==> src/rtl/fp_wb_if.sv <==
// Bus bundle between the FPU intermediate-result producers, the write-back
// arbiter and the normalize/round stage.
interface fp_wb_if #(
    parameter int NUM_WB_UNITS = 4,
    parameter int ID_W         = 3,
    parameter int PAYLOAD_W    = 76,
    parameter int UNIT_W       = 2
);
    logic [NUM_WB_UNITS-1:0]                unit_done;
    logic [NUM_WB_UNITS-1:0][ID_W-1:0]      unit_id;
    logic [NUM_WB_UNITS-1:0][PAYLOAD_W-1:0] unit_payload;
    logic [NUM_WB_UNITS-1:0]                unit_ack;
    logic                                   out_valid;
    logic                                   out_ready;
    logic [ID_W-1:0]                        out_id;
    logic [PAYLOAD_W-1:0]                   out_payload;
    logic [UNIT_W-1:0]                      out_unit;

    // Arbiter view.
    modport slave (
        input  unit_done, unit_id, unit_payload, out_ready,
        output unit_ack, out_valid, out_id, out_payload, out_unit
    );

    // Producer / normalize-stage view.
    modport master (
        output unit_done, unit_id, unit_payload, out_ready,
        input  unit_ack, out_valid, out_id, out_payload, out_unit
    );
endinterface

==> src/rtl/fp_wb_arbiter.sv <==
// Round-robin arbiter collecting unnormalized FPU results into one registered
// output slot. Define FP_WB_FIXED_PRIORITY_EN for lowest-index-wins priority.
module fp_wb_arbiter #(
    parameter int NUM_WB_UNITS = 4,
    parameter int ID_W         = 3,
    parameter int PAYLOAD_W    = 76,
    parameter int UNIT_W       = 2
) (
    input  logic  clk,
    input  logic  rst,
    fp_wb_if.slave bus
);

    logic                    can_load_s;
    logic                    grant_vld_s;
    logic                    load_s;
    logic [UNIT_W-1:0]       grant_idx_s;
    logic [UNIT_W-1:0]       cand_s;
    logic [NUM_WB_UNITS-1:0] ack_s;

    logic                    out_valid_d, out_valid_q;
    logic [ID_W-1:0]         out_id_d, out_id_q;
    logic [PAYLOAD_W-1:0]    out_payload_d, out_payload_q;
    logic [UNIT_W-1:0]       out_unit_d, out_unit_q;

`ifndef FP_WB_FIXED_PRIORITY_EN
    logic [UNIT_W-1:0]       rr_ptr_d, rr_ptr_q;
`endif

    assign can_load_s = ~out_valid_q | bus.out_ready;
    assign load_s     = can_load_s & grant_vld_s;

    // Grant search: walk candidates from last to first so the first hit wins.
    always_comb begin
        int sum_v;
        grant_vld_s = 1'b0;
        grant_idx_s = {UNIT_W{1'b0}};
        cand_s      = {UNIT_W{1'b0}};
        sum_v       = 0;
        for (int k = NUM_WB_UNITS - 1; k >= 0; k--) begin
`ifdef FP_WB_FIXED_PRIORITY_EN
            sum_v  = k;
`else
            sum_v  = int'(rr_ptr_q) + k;
            sum_v  = (sum_v >= NUM_WB_UNITS) ? (sum_v - NUM_WB_UNITS) : sum_v;
`endif
            cand_s      = UNIT_W'(sum_v);
            grant_idx_s = bus.unit_done[cand_s] ? cand_s : grant_idx_s;
            grant_vld_s = grant_vld_s | bus.unit_done[cand_s];
        end
    end

    // One-hot acknowledge in the same cycle the winner is captured.
    always_comb begin
        ack_s = {NUM_WB_UNITS{1'b0}};
        for (int i = 0; i < NUM_WB_UNITS; i++) begin
            ack_s[i] = load_s & ~rst & (grant_idx_s == UNIT_W'(i));
        end
    end

    assign bus.unit_ack = ack_s;

    // Output slot next state: load (also covers drain+load), drain, or hold.
    always_comb begin
        out_valid_d   = out_valid_q;
        out_id_d      = out_id_q;
        out_payload_d = out_payload_q;
        out_unit_d    = out_unit_q;
        if (load_s) begin
            out_valid_d   = 1'b1;
            out_id_d      = bus.unit_id[grant_idx_s];
            out_payload_d = bus.unit_payload[grant_idx_s];
            out_unit_d    = grant_idx_s;
        end else if (out_valid_q & bus.out_ready) begin
            out_valid_d   = 1'b0;
        end else begin
            out_valid_d   = out_valid_q;
        end
    end

`ifndef FP_WB_FIXED_PRIORITY_EN
    // Pointer moves past the winner only when a result is actually taken.
    always_comb begin
        rr_ptr_d = rr_ptr_q;
        if (load_s) begin
            rr_ptr_d = (grant_idx_s == UNIT_W'(NUM_WB_UNITS - 1)) ? {UNIT_W{1'b0}}
                                                                  : grant_idx_s + UNIT_W'(1'b1);
        end else begin
            rr_ptr_d = rr_ptr_q;
        end
    end

    // Round-robin pointer register.
    always_ff @(posedge clk) begin
        if (rst) begin
            rr_ptr_q <= {UNIT_W{1'b0}};
        end else begin
            rr_ptr_q <= rr_ptr_d;
        end
    end
`endif

    // Output slot registers.
    always_ff @(posedge clk) begin
        if (rst) begin
            out_valid_q   <= 1'b0;
            out_id_q      <= {ID_W{1'b0}};
            out_payload_q <= {PAYLOAD_W{1'b0}};
            out_unit_q    <= {UNIT_W{1'b0}};
        end else begin
            out_valid_q   <= out_valid_d;
            out_id_q      <= out_id_d;
            out_payload_q <= out_payload_d;
            out_unit_q    <= out_unit_d;
        end
    end

    assign bus.out_valid   = out_valid_q;
    assign bus.out_id      = out_id_q;
    assign bus.out_payload = out_payload_q;
    assign bus.out_unit    = out_unit_q;

endmodule

==> src/flat_wrapper.sv <==
// flat-port wrapper written by rule: the top's interface ports become plain ports
module fp_wb_arbiter_flat 
#(
    parameter int NUM_WB_UNITS = 4,
    parameter int ID_W         = 3,
    parameter int PAYLOAD_W    = 76,
    parameter int UNIT_W       = 2
)
  (clk, rst, bus_unit_done, bus_unit_id, bus_unit_payload, bus_out_ready, bus_unit_ack, bus_out_valid, bus_out_id, bus_out_payload, bus_out_unit);
  fp_wb_if #(.NUM_WB_UNITS(NUM_WB_UNITS), .ID_W(ID_W), .PAYLOAD_W(PAYLOAD_W), .UNIT_W(UNIT_W)) bus_i ();
  input  logic clk;
  input  logic rst;
  input wire logic [$bits(bus_i.unit_done)-1:0] bus_unit_done;
  input wire logic [$bits(bus_i.unit_id)-1:0] bus_unit_id;
  input wire logic [$bits(bus_i.unit_payload)-1:0] bus_unit_payload;
  input wire logic [$bits(bus_i.out_ready)-1:0] bus_out_ready;
  output wire logic [$bits(bus_i.unit_ack)-1:0] bus_unit_ack;
  output wire logic [$bits(bus_i.out_valid)-1:0] bus_out_valid;
  output wire logic [$bits(bus_i.out_id)-1:0] bus_out_id;
  output wire logic [$bits(bus_i.out_payload)-1:0] bus_out_payload;
  output wire logic [$bits(bus_i.out_unit)-1:0] bus_out_unit;
  assign bus_i.unit_done = bus_unit_done;
  assign bus_i.unit_id = bus_unit_id;
  assign bus_i.unit_payload = bus_unit_payload;
  assign bus_i.out_ready = bus_out_ready;
  assign bus_unit_ack = bus_i.unit_ack;
  assign bus_out_valid = bus_i.out_valid;
  assign bus_out_id = bus_i.out_id;
  assign bus_out_payload = bus_i.out_payload;
  assign bus_out_unit = bus_i.out_unit;
  fp_wb_arbiter #(.NUM_WB_UNITS(NUM_WB_UNITS), .ID_W(ID_W), .PAYLOAD_W(PAYLOAD_W), .UNIT_W(UNIT_W)) u_core (.clk(clk), .rst(rst), .bus(bus_i));
endmodule
==> config.mk <==
export PLATFORM = asap7
export DESIGN_NAME = fp_wb_arbiter_flat
export DESIGN_NICKNAME = d
export VERILOG_FILES = /design/src/rtl/fp_wb_if.sv /design/src/rtl/fp_wb_arbiter.sv /design/src/flat_wrapper.sv
export SDC_FILE = /design/constraint.sdc
export NUM_CORES = 1
export LEC_CHECK = 0
export BUFFER_PORTS_ARGS = -buffer_cell BUFx2_ASAP7_75t_R
export CAP_MARGIN = 25
export CORE_MARGIN = 1
export CORE_UTILIZATION = 35
export CORNER = WC
export CTS_BUF_LIST = BUFx2_ASAP7_75t_R BUFx4_ASAP7_75t_R BUFx8_ASAP7_75t_R
export CTS_CLUSTER_SIZE = 24
export DETAILED_ROUTE_END_ITERATION = 6
export PLACE_DENSITY_LB_ADDON = 0.05
export SYNTH_ARGS = -nofsm -noshare
export SYNTH_HDL_FRONTEND = slang
export SYNTH_SLANG_ARGS = --single-unit
==> constraint.sdc <==
# times in ps, capacitances in fF
create_clock -name clk -period 637 [get_ports clk]
set_input_delay 127.4 -clock clk [delete_from_list [all_inputs] [get_ports clk]]
set_output_delay 127.4 -clock clk [all_outputs]
set_load 5 [all_outputs]
==> asap7_excerpts/config.mk <==
# Excerpt of asap7/config.mk
# A value set with ?= is a default, which the design's own settings replace.
export DONT_USE_CELLS          = *x1p*_ASAP7* *xp*_ASAP7*
export DONT_USE_CELLS          += SDF* ICG*
export IO_PLACER_H             ?= M4
export IO_PLACER_V             ?= M5
export MIN_ROUTING_LAYER       ?= M2
export MIN_CLK_ROUTING_LAYER   ?= M4
export MAX_ROUTING_LAYER       ?= M7
==> asap7_excerpts/tech.lef <==
# Excerpt of asap7/lef/asap7_tech_1x_201209.lef
LAYER M2
  TYPE ROUTING ;
  DIRECTION HORIZONTAL ;
  WIDTH 0.018 ;
  PITCH 0.045 0.036 ;
END M2
LAYER M3
  TYPE ROUTING ;
  DIRECTION VERTICAL ;
  PITCH 0.036 ;
  WIDTH 0.018 ;
END M3
LAYER M4
  TYPE ROUTING ;
  DIRECTION HORIZONTAL ;
  PITCH 0.048 ;
  WIDTH 0.024 ;
END M4
LAYER M5
  TYPE ROUTING ;
  DIRECTION VERTICAL ;
  PITCH 0.048 ;
  WIDTH 0.024 ;
END M5
LAYER M6
  TYPE ROUTING ;
  DIRECTION HORIZONTAL ;
  PITCH 0.064 ;
  WIDTH 0.032 ;
END M6
LAYER M7
  TYPE ROUTING ;
  DIRECTION VERTICAL ;
  PITCH 0.064 ;
  WIDTH 0.032 ;
  TYPE ROUTING ;
  DIRECTION VERTICAL ;
END M7
# Excerpt of asap7/lef/asap7sc7p5t_28_R_1x_220121a.lef
SITE asap7sc7p5t
  CLASS CORE ;
  SIZE 0.054 BY 0.270 ;
END asap7sc7p5t
==> asap7_excerpts/setRC.tcl <==
# Excerpt of asap7/setRC.tcl
# Resistance in kohm and capacitance in fF, per um of wire. Final timing uses extracted values instead.
set_layer_rc -layer M2 -resistance 4.62311E-02 -capacitance 1.84542E-01
set_layer_rc -layer M3 -resistance 3.63251E-02 -capacitance 1.53955E-01
set_layer_rc -layer M4 -resistance 2.03083E-02 -capacitance 1.89434E-01
set_layer_rc -layer M5 -resistance 1.93005E-02 -capacitance 1.71593E-01
set_layer_rc -layer M6 -resistance 1.18619E-02 -capacitance 1.76146E-01
set_layer_rc -layer M7 -resistance 1.25311E-02 -capacitance 1.47030E-01
set_wire_rc -signal -resistance 3.23151E-02 -capacitance 1.73323E-01
set_wire_rc -clock -resistance 5.13971E-02 -capacitance 1.44549E-01
==> asap7_excerpts/cells.lib <==
/* Excerpt of the cell library that the flow read, with its values unchanged. It holds, for a
   selection of cell families, the type with the most instances after synthesis. Some cells of the
   worst setup path after layout are included. Delay tables are given for some arcs of that path. Of
   an arc's conditions, only those that set its delay on the path are kept. Further tables are
   examples, with their first few index points only. Units and nominal conditions, the same in each
   file, are given once. Other cells, attributes and tables are omitted. */
/* asap7/lib/NLDM/asap7sc7p5t_AO_RVT_SS_nldm_211120.lib.gz */
library (asap7sc7p5t_AO_RVT_SS_nldm_211120) {
  delay_model : table_lookup;
  capacitive_load_unit (1,ff);
  leakage_power_unit : "1pW";
  time_unit : "1ps";
  voltage_unit : "1V";
  nom_temperature : 100;
  nom_voltage : 0.63;
  operating_conditions (PVT_0P63V_100C) {
    process : 1;
    temperature : 100;
    voltage : 0.63;
  }
  lu_table_template (delay_template_7x7_x1) {
    variable_1 : input_net_transition;
    variable_2 : total_output_net_capacitance;
  }
  cell (AO21x1_ASAP7_75t_R) {
    area : 0.08748;
    leakage_power () {
      value : 1595.57;
    }
    pin (Y) {
      direction : output;
      function : "(A1 * A2) + (B)";
      max_capacitance : 46.08;
    }
    pin (A1) {
      direction : input;
      capacitance : 0.514506;
      rise_capacitance : 0.514506;
      fall_capacitance : 0.50706;
    }
    pin (A2) {
      direction : input;
      capacitance : 0.528252;
      rise_capacitance : 0.528014;
      fall_capacitance : 0.528252;
    }
    pin (B) {
      direction : input;
      capacitance : 0.529141;
      rise_capacitance : 0.525341;
      fall_capacitance : 0.529141;
    }
  }
  cell (AO221x1_ASAP7_75t_R) {
    area : 0.1458;
    pin (Y) {
      direction : output;
      function : "(A1 * A2) + (B1 * B2) + (C)";
      max_capacitance : 46.08;
      timing () {
        related_pin : "C";
        timing_sense : positive_unate;
        timing_type : combinational;
        when : "(A1 * !A2 * B1 * !B2)";
        cell_fall (delay_template_7x7_x1) {
          index_1 ("5, 10, 20, 40, 80, 160, 320");
          index_2 ("0.72, 1.44, 2.88, 5.76, 11.52, 23.04, 46.08");
          values ( \
            "44.5211, 50.0708, 59.1052, 74.6377, 103.326, 159.32, 270.799", \
            "45.744, 51.2952, 60.3548, 75.8818, 104.581, 160.579, 272.059", \
            "47.9478, 53.4969, 62.5718, 78.1235, 106.804, 162.802, 274.279", \
            "52.3965, 57.9364, 67.005, 82.5627, 111.244, 167.252, 278.733", \
            "60.3718, 66.1051, 75.2431, 90.8903, 119.599, 175.581, 287.059", \
            "71.2987, 77.32, 86.9095, 102.962, 132.137, 188.337, 299.791", \
            "86.3335, 92.8805, 103.001, 119.635, 149.086, 205.603, 317.65" \
          );
        }
      }
    }
    pin (A1) {
      direction : input;
      capacitance : 0.437155;
      rise_capacitance : 0.434319;
      fall_capacitance : 0.437155;
    }
    pin (A2) {
      direction : input;
      capacitance : 0.404668;
      rise_capacitance : 0.403759;
      fall_capacitance : 0.404668;
    }
    pin (B1) {
      direction : input;
      capacitance : 0.483656;
      rise_capacitance : 0.483545;
      fall_capacitance : 0.483656;
    }
    pin (B2) {
      direction : input;
      capacitance : 0.451061;
      rise_capacitance : 0.451061;
      fall_capacitance : 0.44697;
    }
    pin (C) {
      direction : input;
      capacitance : 0.447895;
      rise_capacitance : 0.443705;
      fall_capacitance : 0.447895;
    }
  }
}
/* asap7/lib/NLDM/asap7sc7p5t_INVBUF_RVT_SS_nldm_220122.lib.gz */
library (asap7sc7p5t_INVBUF_RVT_SS_nldm_211120) {
  lu_table_template (delay_template_7x7_x1) {
    variable_1 : input_net_transition;
    variable_2 : total_output_net_capacitance;
  }
  cell (BUFx2_ASAP7_75t_R) {
    area : 0.0729;
    leakage_power () {
      value : 1885.9;
    }
    pin (Y) {
      direction : output;
      function : "A";
      max_capacitance : 92.16;
      timing () {
        related_pin : "A";
        timing_sense : positive_unate;
        timing_type : combinational;
        cell_rise (delay_template_7x7_x1) {
          index_1 ("5, 10, 20, 40, 80, 160, 320");
          index_2 ("1.44, 2.88, 5.76, 11.52, 23.04, 46.08, 92.16");
          values ( \
            "24.4071, 29.7048, 39.3654, 58.0474, 95.0163, 168.819, 316.285", \
            "26.3042, 31.6256, 41.1868, 59.9505, 96.839, 170.67, 318.201", \
            "29.897, 35.1704, 44.8399, 63.53, 100.531, 174.337, 321.807", \
            "36.702, 41.9959, 51.6744, 70.2806, 107.291, 181.112, 328.579", \
            "46.8935, 52.3365, 62.1418, 80.8792, 117.768, 191.583, 339.081", \
            "60.9308, 66.7068, 76.5867, 95.437, 132.318, 205.994, 353.48", \
            "79.8397, 86.3696, 96.8407, 115.442, 152.355, 226.391, 373.977" \
          );
        }
      }
    }
    pin (A) {
      direction : input;
      capacitance : 0.5065;
      rise_capacitance : 0.5065;
      fall_capacitance : 0.506375;
    }
  }
  cell (INVx1_ASAP7_75t_R) {
    area : 0.04374;
    leakage_power () {
      value : 707.158;
    }
    pin (Y) {
      direction : output;
      function : "!A";
      max_capacitance : 46.08;
    }
    pin (A) {
      direction : input;
      capacitance : 0.578766;
      rise_capacitance : 0.578766;
      fall_capacitance : 0.578112;
    }
  }
}
/* asap7/lib/NLDM/asap7sc7p5t_OA_RVT_SS_nldm_211120.lib.gz */
library (asap7sc7p5t_OA_RVT_SS_nldm_211120) {
  power_lut_template (power_template_7x7_x1) {
    variable_1 : input_transition_time;
    variable_2 : total_output_net_capacitance;
  }
  cell (OA211x2_ASAP7_75t_R) {
    area : 0.11664;
    leakage_power () {
      value : 2244.72;
    }
    pin (Y) {
      direction : output;
      function : "(A1 * B * C) + (A2 * B * C)";
      max_capacitance : 92.16;
      internal_power () {
        related_pin : "C";
        when : "(!A1 * A2 * B)";
        rise_power (power_template_7x7_x1) {
          index_1 ("5, 10, 20");
          index_2 ("1.44, 2.88, 5.76");
          values ( \
            "0.144204, 0.147983, 0.153356", \
            "0.143526, 0.147316, 0.152739", \
            "0.142332, 0.146423, 0.15177" \
          );
        }
      }
    }
    pin (A1) {
      direction : input;
      capacitance : 0.452518;
      rise_capacitance : 0.450054;
      fall_capacitance : 0.452518;
    }
    pin (A2) {
      direction : input;
      capacitance : 0.481403;
      rise_capacitance : 0.481403;
      fall_capacitance : 0.480953;
    }
    pin (B) {
      direction : input;
      capacitance : 0.364942;
      rise_capacitance : 0.364942;
      fall_capacitance : 0.359935;
    }
    pin (C) {
      direction : input;
      capacitance : 0.375156;
      rise_capacitance : 0.375156;
      fall_capacitance : 0.368269;
    }
  }
}
/* asap7/lib/NLDM/asap7sc7p5t_SEQ_RVT_SS_nldm_220123.lib */
library (asap7sc7p5t_SEQ_RVT_SS_nldm_220123) {
  power_lut_template (passive_power_template_7x1) {
    variable_1 : input_transition_time;
  }
  cell (DFFHQNx1_ASAP7_75t_R) {
    area : 0.2916;
    leakage_power () {
      value : 3148.24;
    }
    pin (QN) {
      direction : output;
      function : "IQN";
      max_capacitance : 46.08;
    }
    pin (CLK) {
      direction : input;
      capacitance : 0.446638;
      rise_capacitance : 0.446567;
      fall_capacitance : 0.446638;
      internal_power () {
        when : "(!D * !QN)";
        fall_power (passive_power_template_7x1) {
          index_1 ("5, 10, 20");
          values ( \
            "0.451302, 0.449199, 0.445102" \
          );
        }
      }
    }
    pin (D) {
      direction : input;
      capacitance : 0.524726;
      rise_capacitance : 0.524726;
      fall_capacitance : 0.518657;
    }
    ff (IQN,IQNN) {
      clocked_on : "CLK";
      next_state : "!D";
    }
  }
}
==> The excerpt's cells in the synthesized netlist <==
{ "synth_cells_by_type": {"columns": ["lib_cell", "n", "area_um2"], "rows": [
  ["OA211x2", 199, 23.211],
  ["INVx1", 87, 3.805],
  ["DFFHQNx1", 84, 24.494],
  ["BUFx2", 84, 6.124],
  ["AO21x1", 82, 7.173],
  ["AO221x1", 42, 6.124],
  ["types not in the excerpt (19)", 214, 27.279],
  ["total", 792, 98.211]
]} }

==> Worst setup path after layout, arc by arc <==
Extracted parasitics: loads include the wires, and delays are computed at the effective capacitance, not at the whole load.
{ "layout_launch": {"path_type": "register to output", "launch_clock_arrival_ps": 95.5} }
{ "layout_path_arcs": {"columns": ["lib_cell", "arc", "edges", "wire_delay_in_ps", "input_transition_ps", "fanout", "output_load_fF", "cell_delay_ps", "t_out_ps"], "rows": [
  ["DFFHQNx1", "CLK->QN", "rise->fall", 0.0, 39.3, 7, 5.49, 119.2, 214.7],
  ["AND3x1", "B->Y", "fall->fall", 1.0, 81.9, 1, 0.55, 40.4, 256.1],
  ["AO221x1", "C->Y", "fall->fall", 0.0, 13.0, 2, 2.43, 58.0, 314.2],
  ["NOR3x1", "C->Y", "fall->rise", 0.3, 36.9, 4, 3.78, 45.0, 359.5],
  ["AND2x2", "A->Y", "rise->rise", 0.5, 67.1, 5, 4.31, 52.8, 412.8],
  ["AND2x2", "B->Y", "rise->rise", 0.8, 40.3, 1, 0.52, 35.6, 449.3],
  ["BUFx2", "A->Y", "rise->rise", 0.0, 12.8, 1, 5.35, 40.4, 489.7]
]} }
{ "layout_path_end": {"arrival_ps": 490.5, "t_required_ps": 509.6, "slack_ps": 19.1} }

==> impl_metrics.py <==
metrics = {
    "placement": {
        "io_buffers": 408,
        "routabilityCongestion": 0.552,
        "dp_hpwl_um": 2490,
    },
    "layout": {
        "nFillCells": 1610,
        "final_cell_mix": "BUFx2, OA211x2, INVx1",
        "seq_area_um2": 24.5,
        "finalNetCount": 1455,
        "n_antenna_cell": 0,
        "multi_input_area_um2": 61.4,
        "drive_above_1_share": 0.628,
        "area_delta_synth_final_pct": 29.9,
        "final_common_cell": "BUFx2",
    },
    "sta": {
        "drv_slew": 0,
        "finalCriticalPeriod_ps": 618,
        "rsz0062_at_grt": "no",
        "relSlewSlack": 0.199,
        "tightest_slew_ps": 256,
        "min_period_over_period": 0.970,
        "finClkSkew_ps": 4.95,
        "tns_ps": 0,
        "hold_viol": 0,
        "max_freq_mhz": 1620,
        "setup_viol": 0,
    },
    "synth": {
        "yosys_warnings": 1,
        "syn_area_um2": 98.2,
        "avgSynthCellArea_um2": 0.124,
        "yosysSeqAreaShare": 0.249,
        "netlist_instances": 792,
        "yosysUniqueCellTypes": 25,
        "ys_ff_latch": 84,
        "synth_nets": 1115,
    },
    "worst_setup_path": {
        "crit_buf_inv": 1,
        "cp_slowest_stage_delay_ps": 119,
        "path_max_fanout": 7,
        "cp_data_required_time_ps": 510,
        "worstPathCellList": "AND3x1 > AO221x1 > NOR3x1 > AND2x2 > AND2x2 > BUFx2",
        "cpLargestDelayFamily": "simple AND/OR/NAND/NOR gates",
        "critPathKind": "flip-flop to output port",
        "cp-end-kind": "output port",
        "crit_slowest_cell": "DFFHQNx1",
        "crit_top_cell": "AND2x2",
        "startpoint_type": "flip-flop",
        "critPathArrivalTime_ps": 490,
    },
    "pwr": {
        "switchingPower_mw": 0.201,
        "ir_worst_vdd_uv": 1690,
        "pwr_density_cell_mw_per_mm2": 3950,
        "internal_power_mw": 0.301,
        "pwr-share-clk": 0.149,
        "totalPowerFinal_mw": 0.503,
        "swShare": 0.400,
        "combPwrFrac": 0.530,
        "leakage_nw": 1450,
        "pwr-share-seq": 0.321,
    },
    "clock_tree": {
        "clock_path_buffers": 2,
        "cts_sinks": 84,
        "cts_resized": 0,
        "tritoncts": "built",
        "clk_pin_slew_ps": 46,
        "clock_latency_ps": 96,
        "cts-buffers-inserted": 9,
        "cts_setup_buffers": 0,
        "clk_root_buffer_cell": "BUFx4",
        "cts.htree.levels": 3,
        "holdBufCountCts": 0,
    },
    "global_route": {
        "grt_pass1_wl_um": 5030,
        "grt_util_all_layers": 0.114,
        "grt_pass1_vias": 9349,
        "grt_overflow": 0,
        "busiest_layer": "M2",
        "grt_start_max_net_pins": 82,
        "m4_usage": 0.0603,
        "m3_usage": 0.201,
        "use_m2": 0.246,
    },
    "floorplanning": {
        "num_io_pins": 409,
        "dieWidth_um": 18.8,
        "core_area_um2": 275,
        "start_util": 0.357,
        "fp.dieArea_um2": 352,
        "rows": 61,
        "die_y_um": 18.8,
    },
    "worst_hold_path": {
        "min-delay-path-class": "primary input to flip-flop",
    },
    "detailed_routing": {
        "drc": 0,
        "wl_per_cell_um": 2.75,
        "first_pass_iters": 4,
        "vias": 9756,
        "wl_um": 3460,
        "ant_nets": 0,
        "avgViaCountPerCell": 7.75,
        "drtIter0Drc": 340,
    },
    "job": {
        "maxCapViolations": 0,
    },
    "outcome": {
        "status": "complete, no violations",
    },
}
## cell type report
| class | instances | area share |
|---|---|---|
| multi-input cells | 513 | 0.482 |
| repair buffers | 435 | 0.254 |
| flip-flops and latches | 84 | 0.192 |
| inverters | 89 | 0.0307 |
| well taps | 122 | 0.0279 |
| clock buffers | 11 | 0.00914 |
| clock inverters | 5 | 0.00491 |
## cells by family (layout without fill, tap and decap cells)
kind of cell,after synthesis,in the layout,synth area share
xor gates and xnor gates,1,1,0.00178
and+or+nand+nor,22,22,0.0220
DFF,84,84,0.249
buffers and inverters,195,540,0.125
AOI/OAI and AO/OA,490,490,0.601
## power by group through the flow
| stage | Clock, mW | Combinational, mW | Sequential, mW |
|---|---|---|---|
| 6_report | 0.0750 | 0.267 | 0.161 |
| 5_1_grt | 0.0799 | 0.280 | 0.162 |
| 4_1_cts | 0.0761 | 0.268 | 0.162 |
| 3_5_place_dp | 0 | 0.267 | 0.167 |
| 3_3_place_gp | 0 | 0.267 | 0.167 |
| 2_1_floorplan | 0 | 0.207 | 0.166 |
## flip-flops by register name, summed over array words and instances, names as in the netlist
| signal | cells |
|---|---|
| u_core.bus.out_unit | 2 |
| u_core.bus.out_id | 3 |
| u_core.bus.out_valid | 1 |
| u_core.rr_ptr_q | 2 |
| u_core.bus.out_payload | 76 |
## per-layer routing
metal  vias up  wire length (um)
M7           -                 0
M6           0                 0
M5           2               296
M4         249               472
M3         732              1460
M2        5046              1230
M1        3727                 -
## worst reg2reg max path, stage by stage (launching register included)
cell and delay (ps):
DFFHQNx1 119, AND3x1 41, AO221x1 58, NOR3x1 45, AND2x2 53, BUFx2 106
AO221x1 89
## stage by stage
step           utilization  setup slack, ps  cells  hold WS, ps  area [um^2]
2_1_floorplan            -              118    792         97.4         98.2
4_1_cts              0.464             15.6   1257         60.1          127
3_5_place_dp         0.457             22.2   1241          101          126
5_1_grt              0.464             1.44   1259         56.0          128
3_3_place_gp         0.457             23.5   1241          101          126
6_report             0.464             19.1   1259         60.7          128
## path summary, 6_finish.rpt
path | start | to | slack (ps) | depth (start not counted)
worst min register to register | u_core.bus.out_payload[51] | u_core.bus.out_payload[51] | 102 | 2
worst max register to register | u_core.rr_ptr_q[0] | u_core.bus.out_payload[32] | 104 | 6
worst min-delay path | bus_unit_payload[122] | u_core.bus.out_payload[46] | 61 | 3
worst max-delay path | u_core.rr_ptr_q[0] | bus_unit_ack[2] | 19 | 6
## synthesized netlist by cell type (all sizes together)
master    n  area [um^2]
AO221    42         6.12
AND2     11        0.962
INV      89         3.92
OA31      1        0.219
OAI21     1        0.117
AO21     82         7.17
NOR3      1        0.160
NOR2      1       0.0875
DFFHQN   84         24.5
AOI221   41         8.37
AO22      1        0.131
OR4       1        0.117
AND4      1        0.102
OA21     43         4.39
XNOR2     1        0.175
AND3      3        0.262
NAND2     2        0.292
BUF     106         8.40
OA211   199         23.2
AOI21    80         9.33
OR2       2        0.175
No activity file was read; power rests on OpenSTA's default activity.
